File: config.mk
export PLATFORM = asap7
export DESIGN_NAME = serial_byte_receiver
export DESIGN_NICKNAME = d
export VERILOG_FILES = /design/src/rtl/serial_pkg.sv /design/src/rtl/serial_rx_sync.sv /design/src/rtl/serial_byte_receiver.sv
export SDC_FILE = /design/constraint.sdc
export NUM_CORES = 1
export LEC_CHECK = 0
export ABC_AREA = 1
export BUFFER_PORTS_ARGS = -buffer_cell BUFx2_ASAP7_75t_R
export CAP_MARGIN = 20
export CORE_MARGIN = 1
export CORE_UTILIZATION = 60
export CORNER = BC
export CTS_BUF_LIST = BUFx8_ASAP7_75t_R
export DETAILED_ROUTE_END_ITERATION = 12
export GPL_TIMING_DRIVEN = 0
export HOLD_SLACK_MARGIN = 12.0
export PLACE_DENSITY = 0.81
export SKIP_CTS_REPAIR_TIMING = 1
export SLEW_MARGIN = 40
export SYNTH_ARGS = -nofsm -noshare
export SYNTH_HDL_FRONTEND = slang
export SYNTH_SLANG_ARGS = --single-unit
File: constraint.sdc
# times in ps, capacitances in fF
create_clock -name CLOCK_50 -period 240 [get_ports CLOCK_50]
set_clock_uncertainty 5 [all_clocks]
set_input_delay 48 -clock CLOCK_50 [delete_from_list [all_inputs] [get_ports CLOCK_50]]
set_output_delay 48 -clock CLOCK_50 [all_outputs]
set_load 1 [all_outputs]
File: src/rtl/serial_pkg.sv
// Shared types and constants for the serial audio link.
// Used by the receive path and its synchroniser.
package serial_pkg;

    typedef enum logic [2:0] {
        IDLE,
        START,
        DATA,
        STOP,
        WAIT_IDLE
    } rx_state_t;

    localparam int   FRAME_DATA_BITS      = 8;
    localparam logic LINE_IDLE            = 1'b1;
    localparam int   DEFAULT_CLKS_PER_BIT = 434;

endpackage

File: src/rtl/serial_rx_sync.sv
// Two-flop synchroniser for an asynchronous single-bit input.
// Both flops reset to RESET_VAL so an idle-high line reads idle.
module serial_rx_sync #(
    parameter logic RESET_VAL = 1'b1
) (
    input  logic clk,
    input  logic rst_n,
    input  logic async_i,
    output logic sync_o
);

    logic [1:0] sync_q;
    logic [1:0] sync_d;

    always_comb begin
        sync_d = {sync_q[0], async_i};
    end

    always_ff @(posedge clk or negedge rst_n) begin
        if (!rst_n) begin
            sync_q <= {2{RESET_VAL}};
        end else begin
            sync_q <= sync_d;
        end
    end

    assign sync_o = sync_q[1];

endmodule

File: src/rtl/serial_byte_receiver.sv
// Serial byte receiver: start detect, mid-bit sampling, LSB-first
// deserialiser and a single-entry valid/ready output buffer.
module serial_byte_receiver
    import serial_pkg::*;
#(
    parameter int CLKS_PER_BIT = DEFAULT_CLKS_PER_BIT
) (
    input  logic       CLOCK_50,
    input  logic       Reset_n,
    input  logic       Serial_In,
    output logic [7:0] Data_Out,
    output logic       Data_Valid,
    input  logic       Data_Ready,
    output logic       Frame_Error,
    output logic       Overrun
);

    localparam int TW = $clog2(CLKS_PER_BIT);
    // The timer expires at zero, so loads are one less than the period.
    localparam logic [TW-1:0] HALF_LOAD = TW'(CLKS_PER_BIT / 2 - 1);
    localparam logic [TW-1:0] FULL_LOAD = TW'(CLKS_PER_BIT - 1);
    localparam logic [2:0]    LAST_IDX  = 3'(FRAME_DATA_BITS - 1);

    logic rx_s;

    rx_state_t  state_q, state_d;
    logic [TW-1:0] timer_q, timer_d;
    logic [2:0] idx_q, idx_d;
    logic [7:0] shift_q, shift_d;
    logic       done_q, done_d;
    logic       bad_q, bad_d;
    logic [7:0] data_q, data_d;
    logic       valid_q, valid_d;
    logic       ferr_q, ferr_d;
    logic       ovr_q, ovr_d;
    logic       expired;

    serial_rx_sync #(.RESET_VAL(LINE_IDLE)) u_sync (
        .clk    (CLOCK_50),
        .rst_n  (Reset_n),
        .async_i(Serial_In),
        .sync_o (rx_s)
    );

    assign expired = (timer_q == '0);

    always_comb begin
        state_d = state_q;
        timer_d = timer_q;
        idx_d   = idx_q;
        shift_d = shift_q;
        done_d  = 1'b0;
        bad_d   = 1'b0;
        case (state_q)
            IDLE: begin
                if (rx_s != LINE_IDLE) begin
                    timer_d = HALF_LOAD;
                    state_d = START;
                end
            end
            START: begin
                if (!expired) begin
                    timer_d = timer_q - 1'b1;
                end else if (rx_s != LINE_IDLE) begin
                    timer_d = FULL_LOAD;
                    idx_d   = '0;
                    state_d = DATA;
                end else begin
                    state_d = IDLE;
                end
            end
            DATA: begin
                if (!expired) begin
                    timer_d = timer_q - 1'b1;
                end else begin
                    shift_d = {rx_s, shift_q[7:1]};
                    timer_d = FULL_LOAD;
                    if (idx_q == LAST_IDX) begin
                        state_d = STOP;
                    end else begin
                        idx_d = idx_q + 3'd1;
                    end
                end
            end
            STOP: begin
                if (!expired) begin
                    timer_d = timer_q - 1'b1;
                end else if (rx_s == LINE_IDLE) begin
                    done_d  = 1'b1;
                    state_d = IDLE;
                end else begin
                    bad_d   = 1'b1;
                    state_d = WAIT_IDLE;
                end
            end
            WAIT_IDLE: begin
                if (rx_s == LINE_IDLE) begin
                    state_d = IDLE;
                end
            end
            default: state_d = IDLE;
        endcase
    end

    // Completion is acted on one cycle after the stop sample.
    always_comb begin
        data_d  = data_q;
        valid_d = valid_q;
        ferr_d  = bad_q;
        ovr_d   = 1'b0;
        if (done_q) begin
            if (!valid_q || Data_Ready) begin
                data_d  = shift_q;
                valid_d = 1'b1;
            end else begin
                ovr_d = 1'b1;
            end
        end else if (valid_q && Data_Ready) begin
            valid_d = 1'b0;
        end
    end

    always_ff @(posedge CLOCK_50 or negedge Reset_n) begin
        if (!Reset_n) begin
            state_q <= IDLE;
            timer_q <= '0;
            idx_q   <= '0;
            shift_q <= '0;
            done_q  <= 1'b0;
            bad_q   <= 1'b0;
            data_q  <= '0;
            valid_q <= 1'b0;
            ferr_q  <= 1'b0;
            ovr_q   <= 1'b0;
        end else begin
            state_q <= state_d;
            timer_q <= timer_d;
            idx_q   <= idx_d;
            shift_q <= shift_d;
            done_q  <= done_d;
            bad_q   <= bad_d;
            data_q  <= data_d;
            valid_q <= valid_d;
            ferr_q  <= ferr_d;
            ovr_q   <= ovr_d;
        end
    end

    assign Data_Out    = data_q;
    assign Data_Valid  = valid_q;
    assign Frame_Error = ferr_q;
    assign Overrun     = ovr_q;

endmodule

==> results.toml, run 1 <==
[outcome]
status = "complete, no violations"

[layout]
layout-drive-gt1-share_pct = 17.67
finish.net_count = 286
fill_cells = 280
multi_input_area_um2 = 13.68
postLayoutCoreUtil_pct = 72.55
antenna_cells = 0
finish.cell_count_without_fillers = 335
design_area_um2 = 36.03
areaGrowthSynthToFinish_pct = 17.56
most_common_library_cell_in_the_layout_ignoring_fill_and_taps = "INVx1"
leading_cell_types_in_the_layout_fill_and_taps_excluded = "INVx1, DFFASRHQNx1, TIEHIx1"
seqCellArea_um2 = 14.41

[hold_path]
worstHoldPathType = "in2reg"

[logic_synthesis]
synth_area_leader_cell = "DFFASRHQNx1"
synthDistinctLibCells = 22
synth_area_per_cell_um2 = 0.1374
sequential_share_of_the_synthesized_area_pct = 47.00
synth_top_cells_by_area = "DFFASRHQNx1, NAND2x1, NOR2x1"
ys_ff_latch = 38
synth.cell_area_um2 = 30.65
post-synth-top-area-fraction_pct = 47.00
synth_cells = 223
yosysWarnings = 1

[detailed_routing]
vias = 1825
finalWirelength_um = 397
drc = 0
firstDrtPassIters = 4
detail_route.wl_per_cell_um = 1.185
postRouteAntennaNets = 0
via_per_inst = 5.448
drt-initial-drc-count = 60

[cts]
clock_path_buffers = 2
numClockSinks = 38
tritoncts_clock_tree = "done"
cts_buffers = 5
clock_latency_reported_for_the_late_side_of_the_worst_skew_pair_ps = 36
clk_pin_slew_worst_paths_ps = 12
cts_root_buffer = "BUFx8"
h_tree_levels = 2

[power]
power_density_nw_per_um2 = 10170
leakage_power_nw = 19.42
ir_drop_worst_case_vdd_v = 0.003730

[sta]
relative_slew_slack_pct = 62.80
post_route_fraction_of_the_period_consumed_by_the_critical_path_pct = 89.72
rsz0062_at_grt = "no"
finalSetupViolations = 0
setup_total_negative_slack_ps = 0
slew_viol_final = 0
tightest_slew_ps = 119.0
finalWorstPathRequiredPeriod_ps = 215.3
finalHoldWorstSlack_ps = 17.55
achievable-frequency_mhz = 4644
final_hold_fails = 0

[global_routing]
largest_net_degree_at_the_start_of_global_routing = 39
overall_fraction_of_global_route_tracks_in_use_pct = 6.209
grt-ovfl-total = 0
first_global_vias = 1660
first_pass_grt_wire_length_um = 696

[placed_design]
finalWeightedCongestion = 0.5186
placement.cell_area_um2 = 34.80
placement.io_buffers = 14
dp.final_hpwl_um = 302.5
dp_cells = 326

[worst_setup_path]
critical_path.max_stage_delay_ps = 52
timing.critical_path.arrival_ps = 233
endpoint_type_of_the_worst_setup_path = "flip-flop"
start_kind = "flip-flop"
cp_slowest_cell = "DFFASRHQNx1"
critPathRequiredTime_ps = 258
path_class = "reg2reg"
critical_path.cell_chain = "INVx1, NAND3x1, NAND2x1, INVx1, NOR2x1, AO21x1, NAND2x1"
worstPathMaxFanout = 6
setup.reg_to_reg.worst_slack_ps = 25

[floorplan]
fp.dieArea_um2 = 83.65
vertical_die_dimension_um = 9.146
floorplan.initialDensity_pct = 61.71
placement_rows = 26
floorplan.core_area_um2 = 49.66
die_width_um = 9.146
pin_count = 15

[job]
max_cap_check_violation_count = 0
[sequential cells by signal, indices dropped and copies added (netlist names)]
signal / count
Data_Valid: 1
timer_q: 9
u_sync.sync_q: 2
Data_Out: 8
shift_q: 8
idx_q: 3
Frame_Error: 1
state_q: 3
Overrun: 1
bad_q: 1
done_q: 1
[critical path: cells and delay by family (launching register included)]
family / cells / cell delay [ps]
and+or+nand+nor: 4 / 79
DFF: 1 / 52
buffers and inverters: 2 / 39
AOI/OAI and AO/OA: 1 / 25
[power by group]
group / leakage, nW / internal [W] / switching [W]
combinational: 14.2 / 0.00000199 / 0.0000129
clock: 0.962 / 0.000115 / 0.0000774
sequential: 4.21 / 0.000158 / 0.000000762
total: 19.4 / 0.000275 / 0.0000911
[cell type report]
class                   instances  share of cell area (%)
inverters                      44                   5.342
multi-input cells             134                   37.96
clock inverters                 2                  0.2833
well taps                      52                   4.209
plain buffers                   6                   1.659
clock buffers                   6                   2.914
flip-flops and latches         38                   39.98
tie cells                      38                   4.614
repair buffers                 15                   3.035
[synth_stat cells, drive strengths merged]
| library cell | instances |
|---|---|
| OR2 | 1 |
| NAND2 | 32 |
| NAND3 | 9 |
| OAI21 | 14 |
| INV | 44 |
| XNOR2 | 2 |
| XOR2 | 3 |
| OR4 | 1 |
| OA21 | 3 |
| AND2 | 6 |
| BUF | 6 |
| AOI21 | 4 |
| NOR2 | 31 |
| AO21 | 22 |
| DFFASRHQN | 38 |
| AND3 | 6 |
| TIEHI | 1 |
[per-stage QoR]
step | total power [W] | setup slack [ps]
global placement | 0.0001770 | 30.04
CTS | 0.0003695 | 25.66
global route | 0.0003780 | 16.15
detailed placement | 0.0001770 | 27.87
finish | 0.0003665 | 24.68
floorplan | 0.0001709 | 40.90
[worst paths after layout]
| path | from | end | cells after the start |
|---|---|---|---|
| worst min register to register | bad_q | Frame_Error | 1 |
| worst min-delay path | Serial_In | u_sync.sync_q[0] | 2 |
| worst max-delay path | state_q[1] | idx_q[2] | 7 |
| min in group asynchronous | Reset_n | Data_Out[4] | 1 |
| worst max register to register | state_q[1] | idx_q[2] | 7 |
| max in group asynchronous | Reset_n | u_sync.sync_q[1] | 1 |
[cells by family after synthesis]
| kind of cell | count (synthesis) | share of synthesized area (%) |
|---|---|---|
| AND/OR/NAND/NOR | 86 | 27.78 |
| buffers and inverters | 50 | 8.230 |
| AO/OA/AOI/OAI | 43 | 14.22 |
| flip-flops | 38 | 47.00 |
| XOR/XNOR | 5 | 2.617 |
| other | 1 | 0.1427 |
[per-layer routing]
layer | global-route usage, % | routed length, um | vias to the layer above
M7 | 0 | 0 | -
M6 | 0 | 0 | 0
M5 | 1.451 | 6 | 0
M4 | 1.868 | 24 | 10
M3 | 11.92 | 197 | 62
M2 | 15.10 | 169 | 996
M1 | - | - | 757
Note: power is estimated with default switching activity, not from simulation.
==> run 2, diff against run 1 <==
--- a/config.mk
+++ b/config.mk
@@ -5,7 +5,6 @@
 export SDC_FILE = /design/constraint.sdc
 export NUM_CORES = 1
 export LEC_CHECK = 0
-export ABC_AREA = 1
 export BUFFER_PORTS_ARGS = -buffer_cell BUFx2_ASAP7_75t_R
 export CAP_MARGIN = 20
 export CORE_MARGIN = 1
==> run 2 against run 1 <==
- hold slack got worse by 2.3 ps
- final area is 7.0% lower
- total power down 3.6%
- highest routed layer unchanged
- maximum frequency up 8.8%
- clock power about the same
- first-iteration DRC count rose by 5.0%
- setup slack improved by 17 ps
- largest power group unchanged
==> results.toml, run 2 <==
[outcome]
status = "complete, no violations"

[detailed_routing]
drc = 0
postRouteAntennaNets = 0
route.top_layer_used = "M5"
drt-initial-drc-count = 63
vias = 1791
finalWirelength_um = 400
wirelength_m2_um = 144
firstDrtPassIters = 4
via_per_inst = 6.092
detail_route.wl_per_cell_um = 1.361
routed_length_on_m4_um = 33
m3_wirelength_um = 211

[sta]
achievable-frequency_mhz = 5055
final_hold_fails = 0
post_route_fraction_of_the_period_consumed_by_the_critical_path_pct = 82.43
finalSetupViolations = 0
tightest_slew_ps = 127.4
finalWorstPathRequiredPeriod_ps = 197.8
post-route-worst-setup-slack_ps = 42.18
rsz0062_at_grt = "no"
relative_slew_slack_pct = 60.18
slew_viol_final = 0
setup_total_negative_slack_ps = 0

[layout]
finish.net_count = 247
antenna_cells = 0
leading_cell_types_in_the_layout_fill_and_taps_excluded = "DFFASRHQNx1, TIEHIx1, INVx1"
seqCellArea_um2 = 14.41
largest_register_ffs = 9
fill_cells = 234
multi_input_area_um2 = 11.75
max_flop_register = "timer_q"
postLayoutCoreUtil_pct = 72.95
layout-drive-gt1-share_pct = 31.56
areaGrowthSynthToFinish_pct = 18.88

[power]
power_w = 0.0003534
ir_drop_worst_case_vdd_v = 0.002998
p_sw_share_pct = 26.54
share_clk_of_total_power_pct = 55.5
sequentialPowerShare_pct = 40.3
power_density_nw_per_um2 = 10550
power_report.internal_total_w = 0.0002596
leakage_power_nw = 17.60
power.net_switching_w = 0.00009377
p_comb_share_pct = 4.2

[placed_design]
finalWeightedCongestion = 0.4996
placement.io_buffers = 14
dp.final_hpwl_um = 286.8
place_ws_ps = 44.08

[floorplan]
floorplan.initialDensity_pct = 61.36
pin_count = 15
die_width_um = 8.853
placement_rows = 25
floorplan.core_area_um2 = 45.93
vertical_die_dimension_um = 8.853
fp.dieArea_um2 = 78.38

[cts]
numClockSinks = 38
clock_path_buffers = 2
clk_pin_slew_worst_paths_ps = 12
clock_latency_reported_for_the_late_side_of_the_worst_skew_pair_ps = 36
h_tree_levels = 2
cts_root_buffer = "BUFx8"
tritoncts_clock_tree = "done"
cts_buffers = 5

[logic_synthesis]
synth_top_cells_by_area = "DFFASRHQNx1, OA21x2, NAND2x1"
postSynth.topFlopCell = "DFFASRHQNx1"
synth_cells = 184
synth_area_leader_cell = "DFFASRHQNx1"
ys_async_sr_fraction_pct = 100.0
post-synth-top-area-fraction_pct = 51.11
yosysWarnings = 1
synth_common_cells = "DFFASRHQNx1, INVx1, OA21x2, NAND2x1, AND2x2"
synthMostInstantiatedCell = "DFFASRHQNx1"
synth.cell_area_um2 = 28.18
synthDistinctLibCells = 28
sequential_share_of_the_synthesized_area_pct = 51.11
synth_area_per_cell_um2 = 0.1532
ys_ff_latch = 38

[global_routing]
first_pass_grt_wire_length_um = 698
overall_fraction_of_global_route_tracks_in_use_pct = 6.865
first_global_vias = 1632
grt-ovfl-total = 0
largest_net_degree_at_the_start_of_global_routing = 39

[worst_setup_path]
worstPathMaxFanout = 9
reg2regPathDepth = 4
critPathRequiredTime_ps = 258
worstReg2RegStart = "timer_q[7]"
endpoint_type_of_the_worst_setup_path = "flip-flop"
setup.reg_to_reg.worst_slack_ps = 42
path_class = "reg2reg"
crit_end = "timer_q[6]"
timing.critical_path.arrival_ps = 216
start_kind = "flip-flop"
critical_path.reg2reg.endpoint = "timer_q[6]"
crit_path_start = "timer_q[7]"

[hold_path]
worstHoldPathType = "in2reg"

[job]
max_cap_check_violation_count = 0
## run 2: changes by cell type after synthesis, moves of 5 or more
cell | previous run | this run
OA21x2 | 3 | 17
OAI21x1 | 14 | 3
NOR2x1 | 29 | 2
AND2x2 | 6 | 15
AND4x1 | 0 | 6
AO21x1 | 20 | 5
NAND3x1 | 9 | 2
INVx1 | 44 | 30
AOI211x1 | 0 | 5
NAND2x1 | 29 | 16
## run 2: worst min path at each step
stage,from,to,slack (ps),cells past startpoint
2_1_floorplan,Reset_n,u_sync.sync_q[0],17,0
3_5_place_dp,bad_q,Frame_Error,26,1
3_3_place_gp,u_sync.sync_q[0],u_sync.sync_q[1],26,1
4_1_cts,Serial_In,u_sync.sync_q[0],5,1
6_report,Data_Ready,Data_Valid,15,2
5_1_grt,Data_Ready,Data_Valid,14,2
## run 2: final cells by class
| cell class | count | area share (%) |
|---|---|---|
| Multi-Input combinational cell | 108 | 35.07 |
| Timing Repair Buffer | 15 | 3.264 |
| Clock inverter | 2 | 0.3046 |
| Tap cell | 50 | 4.352 |
| Inverter | 30 | 3.916 |
| Buffer | 7 | 2.002 |
| Tie cell | 38 | 4.961 |
| Sequential cell | 38 | 42.99 |
| Clock buffer | 6 | 3.133 |
## run 2: cell families after synthesis
group | synth area share, %
buffers and inverters | 7.036
AOI/OAI and AO/OA | 19.19
DFF | 51.11
other | 0.1552
and+or+nand+nor | 22.50
## run 2: stage by stage
step	hold slack, ps	cells	cell area (um2)
floorplan	17.21	221	29.80
global placement	25.87	285	32.28
detailed placement	26.38	285	32.28
CTS	5.365	293	33.43
global route	13.86	294	33.50
finish	15.28	294	33.50
## run 2: critical path, stage by stage, from the launching register on
cell and delay [ps]:
DFFASRHQNx1 54, AND4x2 40, AND5x2 43, OR2x2 23, OA22x2 18
## run 2: power groups by stage
stage / Combinational [W] / Clock [W] / Sequential, W
final: 0.0000147 / 0.000196 / 0.000142
after global routing: 0.0000156 / 0.000205 / 0.000142
after CTS: 0.0000141 / 0.000198 / 0.000142
after detailed placement: 0.0000141 / 0 / 0.000146
after global placement: 0.0000141 / 0 / 0.000146
after floorplan: 0.00000802 / 0 / 0.000146
## run 2: routing by layer
metal	GRT usage (%)	vias to the layer above
M4	2.449	14
M7	0	-
M2	14.43	990
M3	14.33	92
M6	0	0
M1	-	695
M5	2.176	0
==> run 3, diff against run 2 <==
--- a/config.mk
+++ b/config.mk
@@ -8,13 +8,13 @@
 export BUFFER_PORTS_ARGS = -buffer_cell BUFx2_ASAP7_75t_R
 export CAP_MARGIN = 20
 export CORE_MARGIN = 1
-export CORE_UTILIZATION = 60
+export CORE_UTILIZATION = 56
 export CORNER = BC
 export CTS_BUF_LIST = BUFx8_ASAP7_75t_R
 export DETAILED_ROUTE_END_ITERATION = 12
 export GPL_TIMING_DRIVEN = 0
 export HOLD_SLACK_MARGIN = 12.0
-export PLACE_DENSITY = 0.81
+export PLACE_DENSITY = 0.8
 export SKIP_CTS_REPAIR_TIMING = 1
 export SLEW_MARGIN = 40
 export SYNTH_ARGS = -nofsm -noshare
==> constraint.sdc (replaced) <==
# times in ps, capacitances in fF
create_clock -name CLOCK_50 -period 165 [get_ports CLOCK_50]
set_clock_uncertainty 5 [all_clocks]
set_input_delay 33 -clock CLOCK_50 [delete_from_list [all_inputs] [get_ports CLOCK_50]]
set_output_delay 33 -clock CLOCK_50 [all_outputs]
set_load 1 [all_outputs]
==> run 3 against run 2 <==
- the flow now finishes with violations (negative setup slack)
- via count increased by 5.8%
- clock-buffer cell count fell by 1
- hold slack got worse by 4.0 ps
- critical path depth up 2
- critical path type unchanged
- critical endpoint is now state_q[2]
- largest power group unchanged
==> results.toml, run 3 (same netlist as run 2, synthesis figures left out) <==
[sta]
post-route-worst-setup-slack_ps = -17.39
setup_total_negative_slack_ps = -324.9
tightest_slew_ps = 127.0
slew_viol_final = 0
final_hold_fails = 0
finalHoldWorstSlack_ps = 11.29
relative_slew_slack_pct = 60.32
achievable-frequency_mhz = 5483
post_route_fraction_of_the_period_consumed_by_the_critical_path_pct = 110.5
rsz0062_at_grt = "yes"
finalSetupViolations = 25
finalWorstPathRequiredPeriod_ps = 182.4

[worst_setup_path]
worstPathMaxFanout = 8
cp_slowest_cell = "DFFASRHQNx1"
critical_path.cell_chain = "BUFx6f, AND5x2, BUFx6f, AND2x4, AND4x1, OA21x2"
crit_path_start = "timer_q[0]"
path_common_cell = "BUFx6f"
critical_path.max_stage_delay_ps = 42
critPathRequiredTime_ps = 182
start_kind = "flip-flop"
endpoint_type_of_the_worst_setup_path = "flip-flop"
timing.critical_path.arrival_ps = 200
path_class = "reg2reg"
worstReg2RegStart = "timer_q[0]"

[layout]
largest_register_ffs = 9
areaGrowthSynthToFinish_pct = 26.75
fill_cells = 235
leading_cell_types_in_the_layout_fill_and_taps_excluded = "DFFASRHQNx1, TIEHIx1, INVx1"
postLayoutCoreUtil_pct = 75.38
layout-drive-gt1-share_pct = 38.72
max_flop_register = "timer_q"
finish.net_count = 270
multi_input_area_um2 = 12.06
finish.cell_count_without_fillers = 316
antenna_cells = 0
seqCellArea_um2 = 14.41

[job]
max_cap_check_violation_count = 0

[detailed_routing]
vias = 1895
detail_route.wl_per_cell_um = 1.380
finalWirelength_um = 436
drt-initial-drc-count = 20
drc = 0
postRouteAntennaNets = 0
via_per_inst = 5.997
firstDrtPassIters = 3

[floorplan]
pin_count = 15
vertical_die_dimension_um = 9.094
die_width_um = 9.094
placement_rows = 25
fp.dieArea_um2 = 82.70
floorplan.core_area_um2 = 47.39
floorplan.initialDensity_pct = 59.48

[cts]
clock_latency_reported_for_the_late_side_of_the_worst_skew_pair_ps = 36
h_tree_levels = 2
cts_root_buffer = "BUFx8"
clock_path_buffers = 2
clk_pin_slew_worst_paths_ps = 12
numClockSinks = 38
cts_buffers = 5
tritoncts_clock_tree = "done"

[outcome]
status = "complete, but fails checks"
failed_checks = "negative setup slack"

[power]
power_w = 0.0004858
ir_drop_worst_case_vdd_v = 0.005355
share_clk_of_total_power_pct = 52.6
sequentialPowerShare_pct = 42.7
p_sw_share_pct = 27.43
power_report.internal_total_w = 0.0003525
power.net_switching_w = 0.0001333
p_comb_share_pct = 4.8
power_density_nw_per_um2 = 13600
leakage_power_nw = 20.60

[placed_design]
dp_cells = 285
placement.io_buffers = 14
finalWeightedCongestion = 0.5009
dp.final_hpwl_um = 292.9

[global_routing]
overall_fraction_of_global_route_tracks_in_use_pct = 6.793
grt-ovfl-total = 0
first_pass_grt_wire_length_um = 701
first_global_vias = 1637
largest_net_degree_at_the_start_of_global_routing = 39

[hold_path]
worstHoldPathType = "in2async"
-- run 3: worst max-delay path, delay by kind of cell (launching register included) --
kind / cells / cell delay [ps]
buf+inv: 2 / 32
compound gates: 1 / 19
simple gates: 3 / 69
flops: 1 / 42
-- run 3: metal layers --
metal	track usage [%]	wire length [um]	vias to the layer above
M1	-	-	739
M2	14.80	156	1030
M3	13.73	232	116
M4	2.430	39	10
M5	2.219	8	0
M6	0	0	0
M7	0	0	-
-- run 3: layout make-up --
class                   count  share of cell area, %
plain buffers               6                  1.755
clock buffers               5                  2.449
clock inverters             2                 0.3265
inverters                  30                  3.673
multi-input cells         108                  33.76
flip-flops and latches     38                  40.33
well taps                  50                  4.082
tie cells                  38                  4.653
repair buffers             39                  8.980
-- run 3: path summary, 6_finish.rpt --
path | cells past startpoint | end | slack (ps)
worst max register to register | 6 | state_q[2] | -17
max in group asynchronous | 1 | u_sync.sync_q[1] | 96
worst min register to register | 1 | Frame_Error | 26
min in group CLOCK_50 | 3 | u_sync.sync_q[0] | 15
worst min-delay path | 1 | idx_q[0] | 11
worst max-delay path | 6 | state_q[2] | -17
-- run 3: metrics by stage --
stage               setup WS (ps)  instance area, um2
floorplan                  -17.05               29.80
CTS                        -29.86               33.27
global placement           -27.57               32.28
finish                     -17.39               35.72
global route               -21.24               35.72
detailed placement         -26.50               32.28
-- run 3: power by group through the flow --
stage               Clock [W]  Sequential [W]  Combinational [W]
floorplan                   0        0.000212          0.0000117
global placement            0        0.000212          0.0000204
detailed placement          0        0.000212          0.0000205
CTS                  0.000258        0.000207          0.0000205
global route         0.000267        0.000207          0.0000247
finish               0.000255        0.000207          0.0000232
